--- config.mk ---
export PLATFORM = asap7
export DESIGN_NAME = mips32_prog_loader
export DESIGN_NICKNAME = d
export VERILOG_FILES = /design/src/rtl/mips32_prog_loader.sv
export SDC_FILE = /design/constraint.sdc
export NUM_CORES = 1
export LEC_CHECK = 0
export BUFFER_PORTS_ARGS = -buffer_cell BUFx2_ASAP7_75t_R
export CORE_ASPECT_RATIO = 1.4
export CORE_MARGIN = 0.75
export CORE_UTILIZATION = 30
export CORNER = TC
export DETAILED_ROUTE_END_ITERATION = 7
export PLACE_DENSITY = 0.58
export SLEW_MARGIN = 20
export SYNTH_ARGS = -nofsm -noshare
export SYNTH_HDL_FRONTEND = slang
export SYNTH_SLANG_ARGS = --single-unit
--- constraint.sdc ---
# times in ps, capacitances in fF
create_clock -name clk1 -period 350 [get_ports clk1]
set_clock_uncertainty 15 [all_clocks]
set_input_delay 17.5 -clock clk1 [delete_from_list [all_inputs] [get_ports clk1]]
set_output_delay 17.5 -clock clk1 [all_outputs]
set_load 10 [all_outputs]
--- src/rtl/mips32_prog_loader.sv ---
// rtl/mips32_prog_loader.sv - host-side command loader: program/data load, run control, memory dump
`timescale 1ns/1ps
module mips32_prog_loader #(
  parameter int DATA_W  = 32,
  parameter int ADDR_W  = 8,
  parameter int MAX_RUN = 1024,
  parameter int CNT_W   = 13
) (
  input  logic              clk1,
  input  logic              rst,
  input  logic              cmd_valid,
  output logic              cmd_ready,
  input  logic [DATA_W-1:0] cmd_data,
  output logic              mem_sel,
  output logic              mem_we,
  output logic              mem_re,
  output logic [ADDR_W-1:0] mem_addr,
  output logic [DATA_W-1:0] mem_wdata,
  input  logic [DATA_W-1:0] mem_rdata,
  output logic              cpu_run,
  input  logic              cpu_halted,
  output logic              out_valid,
  input  logic              out_ready,
  output logic [DATA_W-1:0] out_data,
  output logic              busy,
  output logic              done,
  output logic              timeout,
  output logic              bad_cmd
);

  localparam int RUN_W = $clog2(MAX_RUN + 1);

  typedef enum logic [2:0] {
    S_IDLE, S_LOAD, S_RUN, S_DUMP_RD, S_DUMP_WAIT, S_DUMP_OUT
  } state_t;

  state_t            state, state_nxt;
  logic [2:0]        op;
  logic [CNT_W-1:0]  hdr_cnt;
  logic [ADDR_W-1:0] hdr_base;
  logic              unused_hdr;
  logic [CNT_W-1:0]  cnt_r, k;
  logic [ADDR_W-1:0] ptr, wr_addr;
  logic [RUN_W-1:0]  run_cnt;
  logic              sel;
  logic              last_word;
  logic              run_limit;

  assign op         = cmd_data[31:29];
  assign hdr_cnt    = cmd_data[16 +: CNT_W];
  assign hdr_base   = cmd_data[ADDR_W-1:0];
  assign unused_hdr = ^cmd_data[15:ADDR_W];
  assign last_word  = (k + CNT_W'(1)) == cnt_r;
  assign run_limit  = run_cnt == RUN_W'(MAX_RUN - 1);
  assign mem_sel    = sel;

  always_ff @(posedge clk1) begin
    if (rst) state <= S_IDLE;
    else     state <= state_nxt;
  end

  always_comb begin
    state_nxt = state;
    case (state)
      S_IDLE: begin
        if (cmd_valid) begin
          case (op)
            3'b000, 3'b001: state_nxt = (hdr_cnt == '0) ? S_IDLE : S_LOAD;
            3'b010:         state_nxt = S_RUN;
            3'b011, 3'b100: state_nxt = (hdr_cnt == '0) ? S_IDLE : S_DUMP_RD;
            default:        state_nxt = S_IDLE;
          endcase
        end
      end
      S_LOAD:      if (cmd_valid && last_word) state_nxt = S_IDLE;
      S_RUN:       if (cpu_halted || run_limit) state_nxt = S_IDLE;
      S_DUMP_RD:   state_nxt = S_DUMP_WAIT;
      S_DUMP_WAIT: state_nxt = S_DUMP_OUT;
      S_DUMP_OUT:  if (out_ready) state_nxt = last_word ? S_IDLE : S_DUMP_RD;
      default:     state_nxt = S_IDLE;
    endcase
  end

  always_comb begin
    cmd_ready = (state == S_IDLE) || (state == S_LOAD);
    busy      = state != S_IDLE;
    cpu_run   = state == S_RUN;
    mem_re    = state == S_DUMP_RD;
    out_valid = state == S_DUMP_OUT;
    mem_addr  = (state == S_DUMP_RD) ? ptr : wr_addr;
  end

  // ptr walks base+k modulo the memory depth for both loads and dumps
  always_ff @(posedge clk1) begin
    if (rst) begin
      sel       <= 1'b0;
      cnt_r     <= '0;
      k         <= '0;
      ptr       <= '0;
      wr_addr   <= '0;
      run_cnt   <= '0;
      mem_we    <= 1'b0;
      mem_wdata <= '0;
      out_data  <= '0;
      done      <= 1'b0;
      timeout   <= 1'b0;
      bad_cmd   <= 1'b0;
    end else begin
      mem_we <= 1'b0;
      case (state)
        S_IDLE: begin
          if (cmd_valid) begin
            case (op)
              3'b000, 3'b001, 3'b011, 3'b100: begin
                sel   <= (op == 3'b001) || (op == 3'b100);
                cnt_r <= hdr_cnt;
                ptr   <= hdr_base;
                k     <= '0;
              end
              3'b010: begin
                done    <= 1'b0;
                timeout <= 1'b0;
                run_cnt <= '0;
              end
              default: bad_cmd <= 1'b1;
            endcase
          end
        end
        S_LOAD: begin
          if (cmd_valid) begin
            mem_we    <= 1'b1;
            wr_addr   <= ptr;
            mem_wdata <= cmd_data;
            ptr       <= ptr + ADDR_W'(1);
            k         <= k + CNT_W'(1);
          end
        end
        S_RUN: begin
          run_cnt <= run_cnt + RUN_W'(1);
          if (cpu_halted)     done    <= 1'b1;
          else if (run_limit) timeout <= 1'b1;
        end
        S_DUMP_WAIT: out_data <= mem_rdata;
        S_DUMP_OUT: begin
          if (out_ready) begin
            ptr <= ptr + ADDR_W'(1);
            k   <= k + CNT_W'(1);
          end
        end
        default: ;
      endcase
    end
  end

endmodule

## Word level (Yosys, flattened, before mapping)

Index checks and enable logic that the tools add are counted.

| word-level totals | value |
|---|---|
| register bits after elaboration | 125 |
| input port bits | 69 |
| logic and storage cells | 93 |

| operators by class | value |
|---|---|
| add/subtract/negate cells | 3 |
| equal/unequal tests | 21 |
| mux-type cells | 31 |
| bitwise gates (word level) | 2 |
| reductions and logical operators | 23 |

Operators by type and width:

| cell | count |
|---|---|
| 2-to-1 mux 13 bit | 4 |
| 2-to-1 mux 8 bit | 5 |
| one-hot mux 13 bit (3 select lines) | 1 |
| one-hot mux 8 bit (3 select lines) | 1 |
| 2-to-1 mux 11 bit | 2 |
| one-hot mux 11 bit (2 select lines) | 1 |
| one-hot mux 3 bit (6 select lines) | 1 |
| adder 13 x 1 -> 13 bit, second input constant | 1 |
| equality test 13 bit | 1 |
| logical NOT 13 bit | 1 |
| equality test 3 x 2 -> 1 bit, second input constant | 4 |
| 2-to-1 mux 3 bit | 4 |
| inequality test 2 x 1 -> 1 bit, second input constant | 6 |
| adder 11 x 1 -> 11 bit, second input constant | 1 |
| equality test 11 x 10 -> 1 bit, second input constant | 1 |
| AND reduction 5 bit | 2 |
| equality test 3 bit, second input constant | 3 |
| AND reduction 3 bit | 3 |
| adder 8 x 1 -> 8 bit, second input constant | 1 |
| inequality test 2 bit, second input constant | 4 |
| AND reduction 4 bit | 2 |
| 2-to-1 mux 1 bit | 7 |
| equality test 3 x 1 -> 1 bit, second input constant | 2 |
| logical NOT 3 bit | 2 |
| 12 further kinds | 20 |

## Logic depth before layout (Yosys ltp)

Gate-level depths: netlist (run 1).

| depth | value |
|---|---|
| word-level depth | 5 |
| mapped depth | 8 |
| depth with buffers taken out | 7 |

## Least setup slack after synthesis (run 1)

Ideal clock, no wire load.

| timing | value |
|---|---|
| kind | flip-flop to flip-flop |
| start point | reg k[1] |
| end point | reg state[1] |
| arrival time | 311.3 ps |
| required time | 329.1 ps |
| path slack | 17.9 ps |
| cell stages (with the launch flop) | 9 |
| cells stage by stage | DFFHQNx1 BUFx6f OR5x1 BUFx6f OR4x1 XNOR2x1 OR4x1 OA21x2 OA22x2 |

| on the way | value |
|---|---|
| word-level cells in the longest chain between the ends | 5 |
| elaborated cells between the ends (all ways) | 8 |
| those cells by class | add/sub (1); eq/ne (2); mux (3); reduce/logical (2) |

RTL lines:

| what | RTL line | source |
|---|---|---|
| start, declared | 42 | `logic [CNT_W-1:0] cnt_r, k;` |
| start signal, assigned | 135 | `k <= k + CNT_W'(1);` |
| start signal, assigned | 147 | `k <= k + CNT_W'(1);` |
| adder 13 x 1 -> 13 bit (*) | 53 | `assign last_word = (k + CNT_W'(1)) == cnt_r;` |
| equality test 13 bit (*) | 53 |  |
| 2-to-1 mux 2 bit / logical AND 1 bit (equally long branches) | 79, 75 |  |
| 2-to-1 mux 3 bit / inequality test 2 bit (equally long branches) | n/a |  |
| one-hot mux 3 bit (6 select lines) / AND reduction 4 bit (equally long branches) | n/a |  |
| end signal, assigned | 59 | `else state <= state_nxt;` |
| end, declared | 37 | `state_t state, state_nxt;` |

Every way passes the cells marked *; elsewhere a longest branch is shown, timed or not. The select of a mux whose other input is x is not followed.
A chain may end at the register's enable or synchronous reset.

## Worst setup path after layout (run 1)

| timing | value |
|---|---|
| start point | reg k[4] |
| end point | reg state[1] |

Same word-level chain as after synthesis.

==> results of run 1 <==
## layout make-up
type	instances	area [um^2]	area share [%]
Tap cell	150	4.37	3.38
Inverter	112	4.97	3.84
Timing Repair Buffer	427	32.1	24.8
Clock inverter	3	0.277	0.214
Clock buffer	28	6.01	4.64
Sequential cell	125	36.5	28.2
Multi-Input combinational cell	432	45.2	34.9
Timing Repair inverter	1	0.0583	0.0450
## logic make-up after synthesis
| family | count (synthesis) | synth area share, % |
|---|---|---|
| AO/OA/AOI/OAI | 193 | 24.0 |
| XOR/XNOR | 19 | 3.41 |
| buffers and inverters | 165 | 9.99 |
| flip-flops | 125 | 40.2 |
| AND/OR/NAND/NOR | 220 | 22.3 |
## cell usage after synthesis
master / instances
NAND2x1: 52
AOI211x1: 4
XNOR2x2: 7
XOR2x2: 9
OA22x2: 1
AO22x1: 1
AND3x1: 9
AO221x1: 3
AND2x2: 12
OR3x1: 61
OR4x1: 19
NOR3x1: 5
AO21x1: 27
OA211x2: 90
BUFx2: 47
AOI221x1: 1
OR5x1: 5
AND5x1: 3
BUFx4f: 1
OAI21x1: 13
XNOR2x1: 3
BUFx6f: 3
AND4x1: 2
OAI22x1: 1
BUFx3: 2
AOI21x1: 21
OR2x2: 39
NOR2x1: 11
INVx1: 112
OR4x2: 1
DFFHQNx1: 125
AO32x1: 3
NAND3x1: 1
OA21x2: 28
## layer usage
layer	up-vias	track usage, %	share of wire, %
M7	-	0	0
M6	0	0	0
M5	0	2.94	3.9
M4	113	2.46	6.1
M3	375	16.6	53
M2	4315	15.5	37
M1	3244	-	-
## where the power goes
part	switching [mW]	internal, mW	total, mW
clock network	0.180	0.362	0.541
registers	0.0438	0.550	0.594
logic	0.490	0.342	0.832
total	0.714	1.25	1.97
## worst reg2reg max path, delay by kind of cell (launching register included)
family,cells,stage delay [ps]
flip-flops,1,76
XOR/XNOR,1,25
AO/OA/AOI/OAI,2,54
AND/OR/NAND/NOR,3,162
## placed cells by master (no fill, tap or decap), drive strengths merged, types with 10 or more instances in the layout
| cell | n |
|---|---|
| BUF | 455 |
| DFFHQN | 125 |
| INV | 116 |
| OA211 | 90 |
| OR3 | 61 |
| NAND2 | 52 |
| OR2 | 39 |
| OA21 | 28 |
| AO21 | 27 |
| AOI21 | 21 |
| OR4 | 20 |
| OAI21 | 13 |
| AND2 | 12 |
| NOR2 | 11 |
| XNOR2 | 10 |
## path summary, 6_finish.rpt
check	from	to	slack [ps]	depth (start not counted)
min	cmd_data[28]	cnt_r[12]	6	5
max	k[4]	state[1]	10	6
min reg2reg	run_cnt[10]	run_cnt[10]	53	2
max reg2reg	k[4]	state[1]	10	6
## flip-flops by register name, indices dropped and copies added (netlist names), 3 cells and up
register   flops
cnt_r         13
k             13
mem_wdata     32
out_data      32
ptr            8
run_cnt       11
state          3
wr_addr        8
## timing repair
action                                  CTS  global route
hold buffers                            209            33
endpoints found under the setup margin   10            10
pin swaps                                 0             2
setup buffers                             1             3
endpoints found under the hold margin   105            20
resized for setup                         9            18
cloned                                    0             1
## metrics by stage
| step | setup TNS [ps] | instance area (um^2) | utilization (%) | setup WS, ps | std cells |
|---|---|---|---|---|---|
| after floorplan | 0 | 90.6 | - | 17.9 | 722 |
| after global routing | -5.27 | 130 | 43.7 | -1.11 | 1278 |
| final | 0 | 130 | 43.7 | 9.67 | 1278 |
| after global placement | 0 | 105 | 35.3 | 20.2 | 1000 |
| after CTS | 0 | 126 | 42.6 | 0.594 | 1241 |
| after detailed placement | 0 | 105 | 35.3 | 18.2 | 1000 |
==> flow_summary.toml, run 1 <==
[cts]
path_clk_slew_ps = 15
insertion_delay_ps = 85
cts_tree = "built"
cts-root-buf = "BUFx4"
clockBufferDepth = 2
h-tree-depth = 4
numCtsBuffers = 17
clock_sinks = 125

[timing]
setup_violations = 0
slew_violations = 0
rsz0062_at_grt = "true"
tightest_slew_ps = 159
slew_headroom_pct = 50.2
fmax_mhz = 2940
finalHoldViolCount = 0
period_needed_ps = 340
holdWs_ps = 6.05
period_share_pct = 97.2

[setup_path]
end_kind = "register"
cp_cell_sequence = "OR3x1 -> OR4x1 -> XNOR2x1 -> OR4x1 -> OA21x2 -> OA22x2"
path_buf_inv = 0
cp_slowest_cell = "DFFHQNx1"
path_class = "reg -> reg"
startpoint_type = "register"
cp.required_ps = 411
worst_path_most_repeated_cell = "OR4x1"
crit_arrival_ps = 401
crit_path_max_incr_delay_ps = 76
critPathTopFamily = "simple AND/OR/NAND/NOR gates"
crit_fanout = 8

[final_layout]
drive_gt1_share_pct = 58.0
syn2layout_area_growth_pct = 42.9
n_antenna_cell = 0
finalNetCount = 1185
nFillCells = 1444

[global_routing]
grt_overflow_total = 0
grt_pass1_wl_mm = 3.55
grt_max_degree = 61
grt_usage_pct = 7.71
grt_pass1_vias = 7686

[drt]
drt-initial-drc-count = 190
wl_m3_mm = 1.20
routed_wl_mm = 2.29
avgRoutedWirePerCell_um = 1.79
wl_m4_um = 139
m2_length_um = 857
vias_per_cell = 6.30
first_pass_iters = 4
drc = 0
ant_nets = 0
via_count = 8047

[floorplanning]
rows = 75
die_w_um = 16.2
die_h_um = 22.1
core_area_um2 = 296
die_area_um2 = 357
initial_core_util_pct = 30.6
io_pins = 151

[synth]
post-synth-top-area-fraction_pct = 40.2
syn_area_per_cell_um2 = 0.126
yosys_warnings = 1
syn-num-nets = 791
ys_ff_latch = 125
synth_area_leaders = "DFFHQNx1 40%, OA211x2 12%, OR3x1 5.9%, INVx1 5.4%, NAND2x1 5.0%"
netlist_instances = 722
ys_seq_area_share_pct = 40.2
yosysTopAreaCell = "DFFHQNx1"
syn-cell-area_um2 = 90.6
yosys.cell_types.count = 34

[placed_design]
gp_congestion = 0.572
port_buffers = 150
dp_hpwl_mm = 1.47

[run]
max_cap_viol_count = 0

[hold_path]
hold_class = "in -> reg"

[pwr]
power_density_nw_per_um2 = 15200
p_leak_nw = 131
total_power_mw = 1.97
ir_drop_mv = 3.65

[status]
status = "complete, no violations"
Note: power is estimated with default switching activity, not from simulation.
==> run 2: changes to the inputs <==
--- a/constraint.sdc
+++ b/constraint.sdc
@@ -4,3 +4,3 @@
 set_input_delay 17.5 -clock clk1 [delete_from_list [all_inputs] [get_ports clk1]]
 set_output_delay 17.5 -clock clk1 [all_outputs]
-set_load 10 [all_outputs]
+set_load 1 [all_outputs]
==> run 2 against run 1 <==
  * Global-route usage about the same
  * Clock power down 4.3%
  * Worst setup slack better by 0.79 ps
  * Combinational power down 25%
  * Final area down 0.69%
  * Sequential share of layout area up 0.19 points
  * Via count down 1.3%
  * Clock-buffer cell count down 1
  * Largest power group unchanged
  * Critical endpoint unchanged
  * Largest cell class unchanged
==> flow_summary.toml, run 2 (same netlist as run 1, synthesis figures left out) <==
[setup_path]
startpoint_type = "register"
path_class = "reg -> reg"
crit_fanout = 8
worst_path_most_repeated_cell = "OR4x1"
cp.required_ps = 413
cp_cell_sequence = "OR3x1 -> OR4x1 -> XNOR2x1 -> OR4x1 -> OA21x2 -> OA22x2"
crit_path_max_incr_delay_ps = 76
end_kind = "register"
cp_slowest_cell = "DFFHQNx1"
crit_arrival_ps = 402

[timing]
finalHoldViolCount = 0
slew_violations = 0
fmax_mhz = 2950
rsz0062_at_grt = "true"
tightest_slew_ps = 167
slew_headroom_pct = 48.0
period_needed_ps = 340
setup_violations = 0
period_share_pct = 97.0

[drt]
drc = 0
ant_nets = 0
first_pass_iters = 4
vias_per_cell = 6.22
routed_wl_mm = 2.26
via_count = 7939
drt-initial-drc-count = 142
avgRoutedWirePerCell_um = 1.77

[pwr]
p_leak_nw = 129
power_density_nw_per_um2 = 13500
ir_drop_mv = 3.28
total_power_mw = 1.74

[floorplanning]
io_pins = 151
initial_core_util_pct = 30.6
die_h_um = 22.1
die_area_um2 = 357
rows = 75
core_area_um2 = 296
die_w_um = 16.2

[hold_path]
hold_class = "in -> reg"

[placed_design]
dp_hpwl_mm = 1.45
postPlaceCellArea_um2 = 104
dp_cells = 999
port_buffers = 150
gp_congestion = 0.560

[cts]
path_clk_slew_ps = 15
clockBufferDepth = 2
h-tree-depth = 4
insertion_delay_ps = 88
cts-root-buf = "BUFx4"
numCtsBuffers = 17
cts_tree = "built"
clock_sinks = 125

[status]
status = "complete, no violations"

[final_layout]
finalNetCount = 1183
stdcell_count = 1277
syn2layout_area_growth_pct = 41.9
n_antenna_cell = 0
layout_commonest_cell = "BUFx2"
top_regs = "mem_wdata x32, out_data x32"
postLayoutCoreUtil_pct = 43.4
final_cell_mix = "393 x BUFx2, 124 x DFFHQNx1, 110 x INVx1"
drive_gt1_share_pct = 57.7
final_area_um2 = 129

[run]
max_cap_viol_count = 0

[global_routing]
grt_max_degree = 61
grt_overflow_total = 0
grt_usage_pct = 7.66
grt_pass1_wl_mm = 3.53
grt_pass1_vias = 7636
run 2: repair_timing:
item                                    4_1_cts  5_1_grt
cloned                                        1        0
resized for setup                             5        3
endpoints found under the hold margin       106       20
pin swaps                                     0        2
endpoints found under the setup margin        7       11
setup buffers                                 2        2
hold buffers                                208       33
run 2: worst max-delay path: cells and delay by family, from the launching register on:
family,cells,cell delay [ps]
AOI/OAI and AO/OA,2,53
xor gates and xnor gates,1,25
DFF,1,76
and+or+nand+nor,3,161
run 2: metal layers:
layer | global-route usage [%] | routed length [um] | up-vias
M7 | 0 | 0 | -
M6 | 0 | 0 | 0
M5 | 3.04 | 102 | 2
M4 | 2.60 | 152 | 107
M3 | 16.4 | 1170 | 361
M2 | 15.2 | 836 | 4229
M1 | - | - | 3240
run 2: power by group:
group          leakage [nW]  internal (mW)  switching [mW]  total [mW]
logic                  92.8          0.328           0.299       0.627
clock network          8.77          0.336           0.182       0.518
registers              27.7          0.550          0.0415       0.592
total                   129           1.21           0.523        1.74
run 2: worst paths after layout:
path	from	slack (ps)	endpoint	depth (start not counted)
max	k[4]	10	state[1]	6
min	cmd_data[26]	5	mem_wdata[26]	5
max reg2reg	k[4]	10	state[1]	6
min reg2reg	run_cnt[10]	53	run_cnt[10]	2
run 2: final cells by class:
cell class / count / area (um^2)
fill: 1483 / 168
multi-input combinational: 432 / 45.2
sequential: 125 / 36.5
timing repair buffer: 425 / 31.6
clock buffer: 27 / 5.58
inverter: 112 / 4.94
tap: 150 / 4.37
clock inverter: 5 / 0.394
timing repair inverter: 1 / 0.0583
run 2: through the flow:
stage / setup TNS (ps) / hold WS (ps) / setup slack, ps
6_report: 0 / 5.22 / 10.5
5_1_grt: -1.03 / 0.336 / -1.03
4_1_cts: 0 / -35.6 / 3.28
3_5_place_dp: 0 / 38.4 / 17.2
3_3_place_gp: 0 / 38.2 / 20.0
2_1_floorplan: 0 / 14.4 / 17.9
==> run 3: changes to the inputs <==
Settings changed: ABC_CLOCK_PERIOD_IN_PS from default to 402, MAX_ROUTING_LAYER from default to M5.
Clock period 350 ps to 402 ps, I/O delays scaled along.
==> run 3 against run 2 <==
  * Total power fell by 14%
  * Critical path depth is the same
  * Utilization is 0.67 points lower
  * Combinational power decreased by 16%
  * Hold slack worse by 1.9 ps
  * Wire length shrank 1.9%
  * Final area decreased by 1.6%
  * Clock power fell by 13%
  * Largest power group unchanged
==> flow_summary.toml, run 3 (same netlist as run 1, synthesis figures left out) <==
[timing]
finalHoldViolCount = 0
tightest_slew_ps = 148
setup_violations = 0
setup_tns_ps = 0
period_needed_ps = 368
fmax_mhz = 2720
rsz0062_at_grt = "false"
slew_headroom_pct = 53.9
period_share_pct = 91.5
slew_violations = 0

[floorplanning]
die_area_um2 = 357
die_h_um = 22.1
core_area_um2 = 296
die_w_um = 16.2
initial_core_util_pct = 30.6
rows = 75
io_pins = 151

[final_layout]
top_regs = "mem_wdata x32, out_data x32"
syn2layout_area_growth_pct = 39.7
nFillCells = 1430
final_area_um2 = 127
drive_gt1_share_pct = 56.5
layout_commonest_cell = "BUFx2"
finalNetCount = 1160
final_cell_mix = "385 x BUFx2, 125 x DFFHQNx1, 110 x INVx1"
n_antenna_cell = 0
postLayoutCoreUtil_pct = 42.7

[hold_path]
hold_path_depth = 4
hold_class = "in -> reg"
hold_path.startpoint = "rst"
holdPathEnd = "run_cnt[3]"

[drt]
wl_m3_mm = 1.12
first_pass_iters = 4
wl_m4_um = 120
avgRoutedWirePerCell_um = 1.77
drt-initial-drc-count = 187
ant_nets = 0
vias_per_cell = 6.23
via_count = 7813
drc = 0
m2_length_um = 857
routed_wl_mm = 2.22

[setup_path]
cp.required_ps = 367
crit_arrival_ps = 333
startpoint_type = "register"
reg2reg_to = "timeout"
r2r_cells = 7
crit_fanout = 13
reg2reg_slack_ps = 36
path_class = "reg -> out"
end_kind = "primary output"
r2r_start = "run_cnt[0]"

[global_routing]
grt_max_degree = 45
grt_pass1_vias = 7453
grt_overflow_total = 0
grt_pass1_wl_mm = 3.47
grt_usage_pct = 9.93

[pwr]
p_leak_nw = 125
ir_drop_mv = 4.28
power_density_nw_per_um2 = 11800

[cts]
clockBufferDepth = 2
cts-root-buf = "BUFx4"
clock_sinks = 125
h-tree-depth = 4
numCtsBuffers = 17
insertion_delay_ps = 85
path_clk_slew_ps = 15
cts_tree = "built"

[status]
status = "complete, no violations"

[run]
max_cap_viol_count = 0

[placed_design]
dp_hpwl_mm = 1.42
port_buffers = 150
postPlaceCellArea_um2 = 104
gp_congestion = 0.645
## run 3: cell types whose count changed in the layout (fill, tap and decap cells not counted), sizes merged
cell,change
BUF,-21
INV,-2
## run 3: layout make-up
class | instances | area, um^2 | share of cell area [%]
Multi-Input combinational cell | 432 | 45.1 | 35.7
Inverter | 112 | 4.93 | 3.89
Clock inverter | 4 | 0.350 | 0.276
Sequential cell | 125 | 36.5 | 28.8
Clock buffer | 28 | 5.64 | 4.46
Timing Repair Buffer | 403 | 29.7 | 23.5
Tap cell | 150 | 4.37 | 3.45
## run 3: what timing repair did
item                                    in CTS  in global routing
endpoints found under the setup margin       0                  6
hold buffers                               205                 28
setup buffers                                0                  0
resized for setup                            0                  1
hold endpoints to repair                   104                 16
## run 3: worst max-delay path by stage
stage | from | endpoint | slack (ps) | cells after the start
2_1_floorplan | k[1] | state[1] | 70 | 8
3_3_place_gp | k[2] | state[1] | 58 | 6
3_5_place_dp | k[2] | state[1] | 55 | 6
4_1_cts | state[2] | mem_addr[7] | 4 | 5
5_1_grt | state[2] | mem_addr[7] | 16 | 6
6_report | state[2] | mem_addr[7] | 34 | 6
## run 3: critical path, cell delays in order (launching register included)
cell and delay, ps:
DFFHQNx1 62, INVx1 26, OR3x1 57, INVx2 44, NAND2x1 14, OA21x2 20
BUFx2 21
## run 3: report_power, final
part           internal [mW]  total [mW]  switching, mW
combinational          0.273       0.528          0.255
sequential             0.479       0.516         0.0370
clock                  0.294       0.452          0.158
total                   1.05        1.50          0.450
## run 3: per-layer routing
layer / up-vias / global-route usage (%) / share of wire [%]
M1: 3196 / - / -
M2: 4170 / 15.4 / 39
M3: 328 / 16.0 / 51
M4: 119 / 2.02 / 5.4
M5: 0 / 3.87 / 5.4
M6: 0 / - / 0
M7: - / - / 0
## run 3: per-stage QoR
stage / worst slack, ps / hold slack (ps) / std cells / power [mW]
6_report: 34.2 / 3.29 / 1254 / 1.50
3_5_place_dp: 55.1 / 41.0 / 989 / 1.00
2_1_floorplan: 69.9 / 17.0 / 722 / 0.895
4_1_cts: 3.73 / -33.8 / 1226 / 1.50
5_1_grt: 16.3 / 0.415 / 1254 / 1.54
3_3_place_gp: 57.7 / 40.8 / 989 / 1.00
